===== src/rtl/regfile_wr_arbiter.sv =====
// Register-file write-port arbiter.
// Two writeback sources (0 = ALU, 1 = load) share the single register-file
// write port. Grants alternate round-robin under contention, and an accepted
// write reaches the register file one cycle later.
//
// Handshake: a requester raises reqN_valid with reqN_reg/reqN_data and holds
// them stable until it sees reqN_ready high in the same cycle. valid & ready
// in a cycle means the write is accepted at that rising edge. ready is never
// high without valid, and at most one ready is high per cycle. Unaccepted
// requests are not buffered here; the requester keeps presenting them.
module regfile_wr_arbiter #(
  parameter int DATA_W   = 64,
  parameter int ADDR_W   = 5,
  parameter int ZERO_REG = 31
) (
  input  logic              clk,
  input  logic              reset_n,
  input  logic              stall,
  input  logic              req0_valid,
  input  logic [ADDR_W-1:0] req0_reg,
  input  logic [DATA_W-1:0] req0_data,
  output logic              req0_ready,
  input  logic              req1_valid,
  input  logic [ADDR_W-1:0] req1_reg,
  input  logic [DATA_W-1:0] req1_data,
  output logic              req1_ready,
  output logic              RegWrite,
  output logic [ADDR_W-1:0] WriteRegister,
  output logic [DATA_W-1:0] WriteData,
  output logic              last_grant
);

  // Index of the hard-wired zero register, sized to the write index.
  localparam logic [ADDR_W-1:0] ZERO_IDX = ADDR_W'(ZERO_REG);

  // Round-robin state: which requester was granted most recently.
  typedef enum logic {
    LAST0 = 1'b0,
    LAST1 = 1'b1
  } state_t;

  state_t state;

  logic grant0;
  logic grant1;

  // Grant selection: stall or reset blocks everything, a lone requester
  // always wins, contention goes to the requester not granted last time.
  always_comb begin
    grant0 = 1'b0;
    grant1 = 1'b0;
    if (reset_n && !stall) begin
      if (req0_valid && req1_valid) begin
        if (state == LAST0) begin
          grant1 = 1'b1;
        end else begin
          grant0 = 1'b1;
        end
      end else begin
        grant0 = req0_valid;
        grant1 = req1_valid;
      end
    end
  end

  assign req0_ready = grant0;
  assign req1_ready = grant1;
  assign last_grant = logic'(state);

  // Arbiter state and registered write port. Reset leaves LAST1 so that
  // requester 0 wins the first contention. Writes to the zero register
  // still update index/data but never raise the write enable.
  always_ff @(posedge clk or negedge reset_n) begin
    if (!reset_n) begin
      state         <= LAST1;
      RegWrite      <= 1'b0;
      WriteRegister <= '0;
      WriteData     <= '0;
    end else begin
      RegWrite <= 1'b0;
      if (grant0) begin
        state         <= LAST0;
        RegWrite      <= (req0_reg != ZERO_IDX);
        WriteRegister <= req0_reg;
        WriteData     <= req0_data;
      end else if (grant1) begin
        state         <= LAST1;
        RegWrite      <= (req1_reg != ZERO_IDX);
        WriteRegister <= req1_reg;
        WriteData     <= req1_data;
      end
    end
  end

endmodule

===== config.mk =====
export PLATFORM = ihp-sg13g2
export DESIGN_NAME = regfile_wr_arbiter
export DESIGN_NICKNAME = d
export VERILOG_FILES = /design/src/rtl/regfile_wr_arbiter.sv
export SDC_FILE = /design/constraint.sdc
export NUM_CORES = 1
export LEC_CHECK = 0
export ABC_AREA = 1
export BUFFER_PORTS_ARGS = -buffer_cell sg13g2_buf_4
export CORE_MARGIN = 24
export CORE_UTILIZATION = 35
export CTS_BUF_LIST = sg13g2_buf_4 sg13g2_buf_8
export DETAILED_ROUTE_END_ITERATION = 8
export REMOVE_ABC_BUFFERS = 1
export SKIP_LAST_GASP = 1
export SYNTH_ARGS = -nofsm -noshare
export SYNTH_HDL_FRONTEND = slang
export SYNTH_SLANG_ARGS = --single-unit

===== constraint.sdc =====
create_clock -name clk -period 1 [get_ports clk]
set_clock_uncertainty 0.1 [all_clocks]
set_input_delay 0.2 -clock clk [delete_from_list [all_inputs] [get_ports clk]]
set_output_delay 0.2 -clock clk [all_outputs]
set_load 0.05 [all_outputs]

Word level (Yosys, flattened, before mapping)
Index checks and enable logic that the tools add are counted.
{"block": "classes", "n_eq_ne": 2, "n_reduce_logical": 4, "n_mux": 14}
{"op": "$mux W64", "count": 2}
{"op": "$mux W1", "count": 10}
{"op": "$mux W5", "count": 2}
{"op": "$ne A5 B5 Y1 const B", "count": 2}
{"op": "$logic_and A1 B1 Y1", "count": 2}
{"op": "$reduce_bool A2 Y1", "count": 1}
{"op": "$logic_not A1 Y1", "count": 1}
{"block": "totals", "in_bits": 143, "out_inout_bits": 73, "regBits": 71, "word_cells": 24}

Depth between registers and ports, before layout
Gate-level depths: netlist of the first run.
{"block": "logic_depth", "word_depth": 5, "depth_mapped": 11, "mapped_depth_nobuf": 7}

Worst setup path after synthesis of the first run
OpenSTA, ideal clock, no wires.
{"block": "synth_path", "path_kind": "reg2reg", "start": "reg state, in the netlist last_grant", "end": "reg WriteData[41]", "path_buffers": 4, "t_arrival_ps": 965, "stages_incl_launch_ff": 12, "t_required_ps": 781, "slack_ps": -183, "path_cell_list": "dfrbpq_1 > inv_2 > nand2_1 > nor2b_1 > buf_4 > inv_4 > nand2_2 > buf_8 > buf_8 > buf_8 > nand2_2 > nand2_1"}
{"block": "synth_via", "elab_chain_len": 4}
{"element": "start, declared", "line": "42", "rtl": "state_t state;"}
{"element": "start signal, assigned", "line": "75", "rtl": "state <= LAST1;"}
{"element": "start signal, assigned", "line": "82", "rtl": "state <= LAST0;"}
{"element": "start signal, assigned", "line": "87", "rtl": "state <= LAST1;"}
{"element": "$mux W1", "line": "54", "rtl": "if (state == LAST0) begin"}
{"element": "$mux W1", "line": "53", "rtl": "if (req0_valid && req1_valid) begin"}
{"element": "$mux W1", "line": "52", "rtl": "if (reset_n && !stall) begin"}
{"element": "named net req1_ready", "line": "26", "rtl": "output logic req1_ready,"}
{"element": "$reduce_bool A2 Y1 (no source line)"}
{"element": "end signal, assigned", "line": "85", "rtl": "WriteData <= req0_data;"}
{"element": "end signal, assigned", "line": "90", "rtl": "WriteData <= req1_data;"}
{"element": "end, declared", "line": "29", "rtl": "output logic [DATA_W-1:0] WriteData,"}
The timed path passes the listed nets, and every way through them passes these cells.
A chain may end at the register's enable or synchronous reset.

Final worst setup path of the first run
{"block": "layout_path", "start": "reg state, in the netlist last_grant", "end": "reg WriteData[2]"}
{"block": "layout_via", "elab_chain_len": 4}
{"element": "$mux W1", "line": "54"}
{"element": "$mux W1", "line": "53"}
{"element": "$mux W1", "line": "52"}
{"element": "$mux W64 / $reduce_bool A2 Y1 (equally long branches)"}
Several ways; a longest one is shown, not always the timed one.

==> flow_summary.json, run 1 <==
{
  "status": "complete, but fails checks",
  "violations": "max-fanout violations, negative setup slack",
  "die_y_um": 194.3,
  "dp_slack_ns": -0.3820,
  "maxSlewHeadroom_pct": 90.95,
  "die-area_um2": 37760,
  "io_pins": 216,
  "grt_pass1_wl_um": 35450,
  "fin_ws_ns": -0.1279,
  "syn-cell-area_um2": 7493,
  "synth_ff_type": "dfrbpq_1",
  "clk_pin_slew_ns": 0.03,
  "r2r_cells": 10,
  "critPathKind": "flip-flop to flip-flop",
  "cts_tree": "built",
  "period_minus_slack_ns": 1.128,
  "worstMarginPinSlew_ns": 0.2269,
  "crit_path_start": "last_grant",
  "cp_max_fo": 7,
  "antenna_found_initial": 0,
  "syn_inst": 555,
  "fmaxAchievable_mhz": 886.6,
  "dp_hpwl_um": 19710,
  "drv_fanout": 1,
  "vias_per_cell": 5.231,
  "max-cap-violations": 0,
  "power.sequential.fraction_pct": 46.5,
  "p_comb_share_pct": 34.4,
  "finalNetCount": 999,
  "required_ns": 1.01,
  "hold_class": "primary input to flip-flop",
  "power.ir.vdd_worst_mv": 12.35,
  "crit_slowest_cell": "dfrbpq_2",
  "hp-start": "req1_data[39]",
  "antenna_left": 0,
  "yosysSeqAreaShare_pct": 46.42,
  "holdPathStages": 5,
  "grt_max_degree": 17,
  "switching_share_pct": 29.05,
  "placementRows": 38,
  "crit_path_end_kind": "flip-flop",
  "hold_end": "WriteData[39]",
  "area_growth_syn_to_layout_pct": 70.99,
  "wire_per_inst_um": 27.32,
  "critPathBufInv": 5,
  "ctsHoldBuffers": 0,
  "port-buffer-count": 215,
  "initial_core_util_pct": 35.75,
  "clk_latency_ns": 0.22,
  "pwr_density_cell_nw_per_um2": 838.0,
  "setup_viol": 71,
  "drt_iter0_drc": 236,
  "yosys_warnings": 1,
  "power_uw": 10740,
  "synth_area_leader_cell": "dfrbpq_1",
  "drtPass1Iterations": 4,
  "cts_max_level": 4,
  "power_frac_clock_pct": 19.1,
  "cts_root_buf": "buf_8",
  "finalCritPeriodShare_pct": 112.8,
  "synth_most_common_cell": "nand2_1",
  "synth_seq_cells": 71,
  "grt_pass1_vias": 5013,
  "gp_congestion": 0.5522,
  "hold_viol": 0,
  "clock_sinks": 71,
  "grt-ovfl-total": 0,
  "cp_common_cell": "nand2_2",
  "core_area_um2": 20960,
  "report.final.slew_viol_count": 0,
  "r2r_end": "WriteData[2]",
  "power_switching_uw": 3119,
  "num_antenna_cells": 0,
  "vias": 4514,
  "clockBufferDepth": 2,
  "critPathArrivalTime_ns": 1.13,
  "rrSetupSlack_ns": -0.13,
  "grt_use_total_pct": 8.408,
  "critPathMaxStageDelay_ns": 0.21,
  "reg2reg_from": "last_grant",
  "yosysTopAreaCellShare_pct": 46.42,
  "rsz0062_at_grt": "yes",
  "cp_cell_sequence": "inv_2 > nand2_2 > nor2b_2 > buf_2 > inv_4 > nand2_2 > buf_8 > buf_8 > nand2_1 > nand2_2",
  "hold_slack_ns": 0.1195,
  "route.detailed.drc": 0,
  "avgSynthCellArea_um2": 13.50,
  "fin_util_pct": 61.13,
  "yosys-top-cells-count": "271 x nand2_1, 140 x nand3_1, 71 x dfrbpq_1",
  "cp_top_family": "buffers and inverters",
  "synth_area_leaders": "dfrbpq_1 46%, nand2_1 26%, nand3_1 17%",
  "postRouteWirelength_um": 23570,
  "ys_types": 16,
  "p_leak_uw": 0.6377,
  "drive_gt1_share_pct": 45.77,
  "fp.dieW_um": 194.3,
  "cts_buffers": 17,
  "start_kind": "flip-flop",
  "nWellTaps": 0,
  "internal_power_uw": 7618
}
==> worst reg2reg max path: stages (launching register included) <==
cell and delay (ns):
dfrbpq_2 0.21, inv_2 0.04, nand2_2 0.03, nor2b_2 0.12, buf_2 0.10, inv_4 0.04
nand2_2 0.07, buf_8 0.11, buf_8 0.09, nand2_1 0.06, nand2_2 0.04
==> state kept, by name, summed over array words and instances, names as in the netlist <==
signal / count
WriteData: 64
last_grant: 1
WriteRegister: 5
RegWrite: 1
==> cells by family after synthesis <==
logic type | synth area share, %
and+or+nand+nor | 45.21
DFF | 46.42
AOI/OAI and AO/OA | 0.4843
buffers and inverters | 7.893
==> per-stage QoR <==
stage                     instances  TNS (ns)  instance area (um^2)
final                           863    -7.688                 12810
after detailed placement        826    -20.19                 11430
after CTS                       863    -6.301                 12610
after global placement          825    -15.31                 11420
after floorplan                 507   -333.37                  6949
after global routing            863    -11.64                 12810
==> area by class of cell <==
cell class / count / area [um^2]
inverter: 7 / 59.88
clock inverter: 9 / 48.99
sequential: 71 / 3480
fill: 1110 / 8147
clock buffer: 17 / 401.0
timing repair buffer: 330 / 5162
multi-input combinational: 429 / 3661
==> cell usage in the layout (no fill, tap or decap) <==
| cell | Yosys | final |
|---|---|---|
| buf_16 | 0 | 10 |
| buf_8 | 5 | 62 |
| nand2_1 | 271 | 208 |
| o21ai_1 | 3 | 3 |
| a21oi_2 | 0 | 1 |
| nor2_2 | 1 | 1 |
| dfrbpq_2 | 0 | 1 |
| buf_4 | 11 | 223 |
| buf_1 | 13 | 34 |
| inv_2 | 2 | 2 |
| nand3_1 | 140 | 140 |
| nand2_2 | 11 | 74 |
| inv_4 | 1 | 1 |
| nor2b_2 | 0 | 1 |
| nand4_1 | 1 | 1 |
| inv_1 | 4 | 12 |
| dfrbpq_1 | 71 | 70 |
| buf_2 | 19 | 18 |
| inv_8 | 0 | 1 |
==> worst max path at each step <==
stage,depth (start not counted),slack (ns),to
floorplan,6,-4.67,WriteData[0]
global placement,9,-0.19,WriteData[14]
finish,10,-0.13,WriteData[2]
global route,10,-0.18,WriteData[2]
CTS,6,-0.12,req0_ready
detailed placement,10,-0.38,WriteData[2]
==> power groups by stage <==
stage	combinational, uW	sequential [uW]	clock (uW)
2_1_floorplan	697	6040	0
3_3_place_gp	3430	5000	0
3_5_place_dp	3470	5020	0
4_1_cts	3660	5000	2090
5_1_grt	3940	5050	2220
6_report	3690	4990	2050
==> per-layer routing <==
metal	GRT usage (%)	wire length, um
Metal2	21.34	12880
Metal3	13.12	10360
Metal4	0.1080	332
Metal5	0	0
==> what timing repair did <==
| item | CTS | global route |
|---|---|---|
| pin swaps | 13 | 1 |
| endpoints found under the setup margin | 71 | 72 |
| endpoints found under the hold margin | 0 | 0 |
| cloned | 0 | 0 |
| setup buffers | 12 | 1 |
| resized for setup | 104 | 34 |
Note: power is estimated with default switching activity, not from simulation.
==> inputs of run 2 (changes only) <==
CORE_MARGIN = 20   (was 24)
SKIP_LAST_GASP = unset   (was 1)
==> run 2 against run 1 <==
The run still ends with max-fanout violations, negative setup slack unresolved. Maximum frequency fell by 1.1%. Critical endpoint is now req1_ready. Die area fell by 8.1%. Register-to-register slack barely moved. First-iteration DRC count rose by 5.1%.
==> flow_summary.json, run 2 (synthesis gave the netlist of run 1 again) <==
{
  "status": "complete, but fails checks",
  "violations": "max-fanout violations, negative setup slack",
  "antenna_found_initial": 0,
  "hold_slack_ns": 0.1117,
  "register_area_um2": 3480,
  "cp_cell_sequence": "inv_2 > nand2_2 > nor2b_2 > buf_8 > buf_8",
  "setup_viol": 70,
  "grt_pass1_vias": 4818,
  "grt_max_degree": 17,
  "fp.dieW_um": 186.3,
  "clk_pin_slew_ns": 0.03,
  "regMostFlops": "WriteData",
  "final_common_cell": "buf_4",
  "dp_hpwl_um": 18670,
  "core_area_um2": 20960,
  "holdPathStages": 5,
  "grt_use_total_pct": 8.537,
  "port-buffer-count": 215,
  "cts_max_level": 4,
  "nFillCells": 1119,
  "r2r_cells": 10,
  "critPathKind": "flip-flop to primary output",
  "hold_viol": 0,
  "max-cap-violations": 0,
  "power_uw": 10800,
  "drv_fanout": 1,
  "grt_pass1_wl_um": 33360,
  "cts_root_buf": "buf_8",
  "hold_class": "primary input to flip-flop",
  "multi_input_area_um2": 3823,
  "io_pins": 216,
  "pwr_density_cell_nw_per_um2": 827.7,
  "route.detailed.drc": 0,
  "start_kind": "flip-flop",
  "nWellTaps": 0,
  "critPathArrivalTime_ns": 0.84,
  "drt_iter0_drc": 248,
  "die_y_um": 186.3,
  "clock_sinks": 71,
  "rsz0062_at_grt": "yes",
  "cts_buffers": 17,
  "ctsHoldBuffers": 0,
  "rrSetupSlack_ns": -0.14,
  "drtPass1Iterations": 4,
  "largest_reg_flops": 64,
  "initial_core_util_pct": 35.75,
  "clk_latency_ns": 0.22,
  "drive_gt1_share_pct": 50.52,
  "mostFrequentLayoutCells": "226 x buf_4, 162 x nand2_1, 140 x nand3_1",
  "power.ir.vdd_worst_mv": 13.34,
  "vias_per_cell": 5.223,
  "grt-ovfl-total": 0,
  "required_ns": 0.70,
  "fmaxAchievable_mhz": 877.0,
  "finalNetCount": 1001,
  "placed_area_um2": 11300,
  "clockBufferDepth": 2,
  "postRouteWirelength_um": 22670,
  "num_antenna_cells": 0,
  "period_minus_slack_ns": 1.140,
  "fin_area_um2": 13040,
  "fin_ws_ns": -0.1402,
  "gp_congestion": 0.5759,
  "placementRows": 38,
  "maxSlewHeadroom_pct": 90.67,
  "largest_registers": "WriteData: 64 flops, WriteRegister: 5 flops",
  "finalCritPeriodShare_pct": 114.0,
  "area_growth_syn_to_layout_pct": 74.07,
  "cts_tree": "built",
  "die-area_um2": 34720,
  "vias": 4518,
  "critPathMaxStageDelay_ns": 0.20,
  "p_leak_uw": 0.6249,
  "cp_common_cell": "buf_8",
  "report.final.slew_viol_count": 0,
  "crit_slowest_cell": "dfrbpq_2",
  "crit_path_end_kind": "primary output",
  "cp_max_fo": 3,
  "antenna_left": 0,
  "wire_per_inst_um": 26.20,
  "worstMarginPinSlew_ns": 0.2340
}
run 2: routing by layer:
layer   routed length [um]  track usage, %
Metal5                   0               0
Metal2               12750           21.66
Metal4                 184         0.02623
Metal3                9731           13.39
run 2: worst max-delay path: cells and delay by family (launching register included):
family / cells / cell delay [ns]
AND/OR/NAND/NOR: 2 / 0.18
flip-flops: 1 / 0.20
buffers and inverters: 3 / 0.23
run 2: what timing repair did:
action                                  in CTS  in global routing
setup buffers                                5                  9
gates resized for setup                     39                161
endpoints found under the setup margin      73                 74
pin swaps                                    2                 21
run 2: metrics by stage:
stage          setup slack, ns  utilization, %  TNS (ns)  instances
4_1_cts                -0.1409           57.43    -6.720        860
3_5_place_dp           -0.2703           53.91    -22.33        829
5_1_grt                -0.2010           62.23    -10.67        865
6_report               -0.1402           62.23    -6.325        865
2_1_floorplan           -4.675               -   -333.37        507
3_3_place_gp           -0.2288           53.91    -19.43        829
run 2: power by group:
group          switching [uW]  internal [uW]
Clock                     805           1260
Combinational            2080           1660
Sequential                264           4730
Total                    3150           7650
run 2: final cells by class:
class / count / share of cell area [%]
clock buffers: 17 / 3.074
clock inverters: 9 / 0.3756
inverters: 7 / 0.4590
multi-input cells: 429 / 29.31
flip-flops and latches: 71 / 26.68
repair buffers: 332 / 40.10
run 2: path summary, 6_finish.rpt:
kind / from / end
setup / recovery: last_grant / req1_ready
hold / removal: req1_data[27] / WriteData[27]
setup reg to reg: last_grant / WriteData[44]
hold reg to reg: WriteData[63] / WriteData[63]
max in group asynchronous: reset_n / WriteData[33]
min in group asynchronous: reset_n / WriteRegister[2]
==> inputs of run 3 (changes only) <==
ABC_AREA = 0   (was 1)
PLACE_DENSITY_LB_ADDON = 0.15   (was unset)
==> run 3 against run 2 <==
The flow still finishes with violations (max-fanout violations, negative setup slack). Critical endpoint unchanged. Area after synthesis shrank 18%. Power fell by 7.0%. Register-to-register slack worse by 0.14 ns.
==> flow_summary.json, run 3 <==
{
  "violations": "max-fanout violations, negative setup slack",
  "worstMarginPinSlew_ns": 0.2601,
  "nWellTaps": 0,
  "die-area_um2": 29810,
  "grt_pass1_vias": 4630,
  "final_common_cell": "buf_4",
  "clk_pin_slew_ns": 0.04,
  "vias": 4884,
  "mostFrequentLayoutCells": "164 x buf_4, 137 x dlygate4sd3_1, 96 x buf_8",
  "finalNetCount": 981,
  "postRouteWirelength_um": 28280,
  "avgSynthCellArea_um2": 15.79,
  "start_kind": "flip-flop",
  "ys_types": 17,
  "critPathKind": "flip-flop to primary output",
  "power_uw": 10040,
  "cts_buffers": 17,
  "maxSlewHeadroom_pct": 89.63,
  "vias_per_cell": 5.780,
  "regMostFlops": "WriteData",
  "gp_congestion": 0.5559,
  "wire_per_inst_um": 33.47,
  "dr_wl_metal4_um": 2014,
  "cp_max_fo": 2,
  "hold_class": "primary input to flip-flop",
  "yosys-top-cells-count": "71 x dfrbpq_1, 70 x a21oi_1, 70 x inv_1",
  "core_area_um2": 17030,
  "clock_sinks": 71,
  "drtPass1Iterations": 4,
  "wl_metal3_um": 10200,
  "drt_iter0_drc": 430,
  "crit_path_end_kind": "primary output",
  "period_minus_slack_ns": 1.294,
  "antenna_left": 0,
  "num_antenna_cells": 0,
  "register_area_um2": 3502,
  "tns_ns": -10.96,
  "report.final.slew_viol_count": 0,
  "p_leak_uw": 0.3877,
  "fp.dieW_um": 172.6,
  "nFillCells": 470,
  "grt-ovfl-total": 0,
  "hold_viol": 0,
  "io_pins": 216,
  "synth_ff_type": "dfrbpq_1",
  "syn-cell-area_um2": 6158,
  "grt_pass1_wl_um": 34390,
  "drive_gt1_share_pct": 44.26,
  "port-buffer-count": 215,
  "finalCritPeriodShare_pct": 129.4,
  "drv_fanout": 1,
  "required_ns": 0.70,
  "clk_latency_ns": 0.33,
  "placedCellCount": 654,
  "route.detailed.drc": 0,
  "cts_tree": "built",
  "synth_area_leader_cell": "dfrbpq_1",
  "antenna_found_initial": 0,
  "cts_max_level": 4,
  "synth_seq_cells": 71,
  "fin_ws_ns": -0.2939,
  "fmaxAchievable_mhz": 772.9,
  "grt_max_degree": 17,
  "synth_area_leaders": "dfrbpq_1 57%, a22oi_1 12%, a21oi_1 10%",
  "largest_registers": "WriteData: 64 flops, WriteRegister: 5 flops",
  "rsz0062_at_grt": "yes",
  "syn_inst": 390,
  "dp_hpwl_um": 15860,
  "clockBufferDepth": 2,
  "yosysSeqAreaShare_pct": 56.51,
  "pwr_density_cell_nw_per_um2": 689.1,
  "power.ir.vdd_worst_mv": 11.26,
  "grt_use_total_pct": 10.69,
  "metal2_length_um": 16060,
  "yosysTopAreaCellShare_pct": 56.51,
  "multi_input_area_um2": 2384,
  "cts_root_buf": "buf_4",
  "max-cap-violations": 0,
  "fin_util_pct": 85.56,
  "synth_most_common_cell": "dfrbpq_1",
  "finalNonFillerCells": 845,
  "placementRows": 34,
  "initial_core_util_pct": 36.17,
  "area_growth_syn_to_layout_pct": 136.6,
  "status": "complete, but fails checks",
  "largest_reg_flops": 64,
  "yosys_warnings": 1,
  "setup_viol": 74,
  "die_y_um": 172.6,
  "critPathArrivalTime_ns": 0.99
}
-- run 3: report_power, final --
group	internal, uW	switching (uW)	total, uW
combinational	1780	1580	3350
clock	1230	884	2120
sequential	4310	259	4570
-- run 3: per-stage QoR --
step                hold WS, ns  instance area, um^2  setup slack [ns]
global route            0.06826                14570           -0.3310
detailed placement       0.1902                 9928           -0.2484
floorplan                0.1970                 5879            -2.831
CTS                     0.06625                13140           -0.2342
finish                   0.1066                14570           -0.2939
global placement         0.1875                 9928           -0.2098
-- run 3: final cells by class --
cell class	instances	share of cell area, %
timing repair buffer	459	53.81
sequential	71	24.04
multi-input combinational	218	16.37
inverter	71	2.765
clock buffer	17	2.690
clock inverter	9	0.3363
-- run 3: layer usage --
| layer | global-route usage, % | share of wire (%) |
|---|---|---|
| Metal4 | 0.3553 | 7.1 |
| Metal5 | 0 | 0.028 |
| Metal2 | 29.62 | 57 |
| Metal3 | 14.56 | 36 |
-- run 3: path summary, 6_finish.rpt --
check	slack, ns	depth (start not counted)	startpoint	end
min in group asynchronous	0.33	3	reset_n	WriteData[29]
worst max-delay path	-0.29	5	last_grant	req1_ready
worst min-delay path	0.11	3	req1_reg[0]	WriteRegister[0]
max in group asynchronous	0.13	4	reset_n	WriteData[63]
worst max register to register	-0.28	11	last_grant	last_grant
worst min register to register	0.20	2	WriteData[24]	WriteData[24]
-- run 3: critical path, cell delays in order, from the launching register on --
cell and delay, ns:
dfrbpq_2 0.19, buf_1 0.08, nand2b_1 0.07, nand3_1 0.14, inv_2 0.08, buf_8 0.10
-- run 3: what timing repair did --
action,in CTS,in global routing
hold buffers,137,0
endpoints found under the hold margin,69,0
endpoints found under the setup margin,60,127
pin swaps,8,90
gates resized for setup,46,173
setup buffers,24,37
-- run 3: kinds of logic (layout without fill, tap and decap cells) --
| logic type | count (synthesis) | in the layout | share of synthesized area [%] |
|---|---|---|---|
| simple gates | 76 | 76 | 9.403 |
| compound gates | 140 | 140 | 22.60 |
| mux | 2 | 2 | 0.5895 |
| flops | 71 | 71 | 56.51 |
| buf+inv | 101 | 556 | 10.91 |
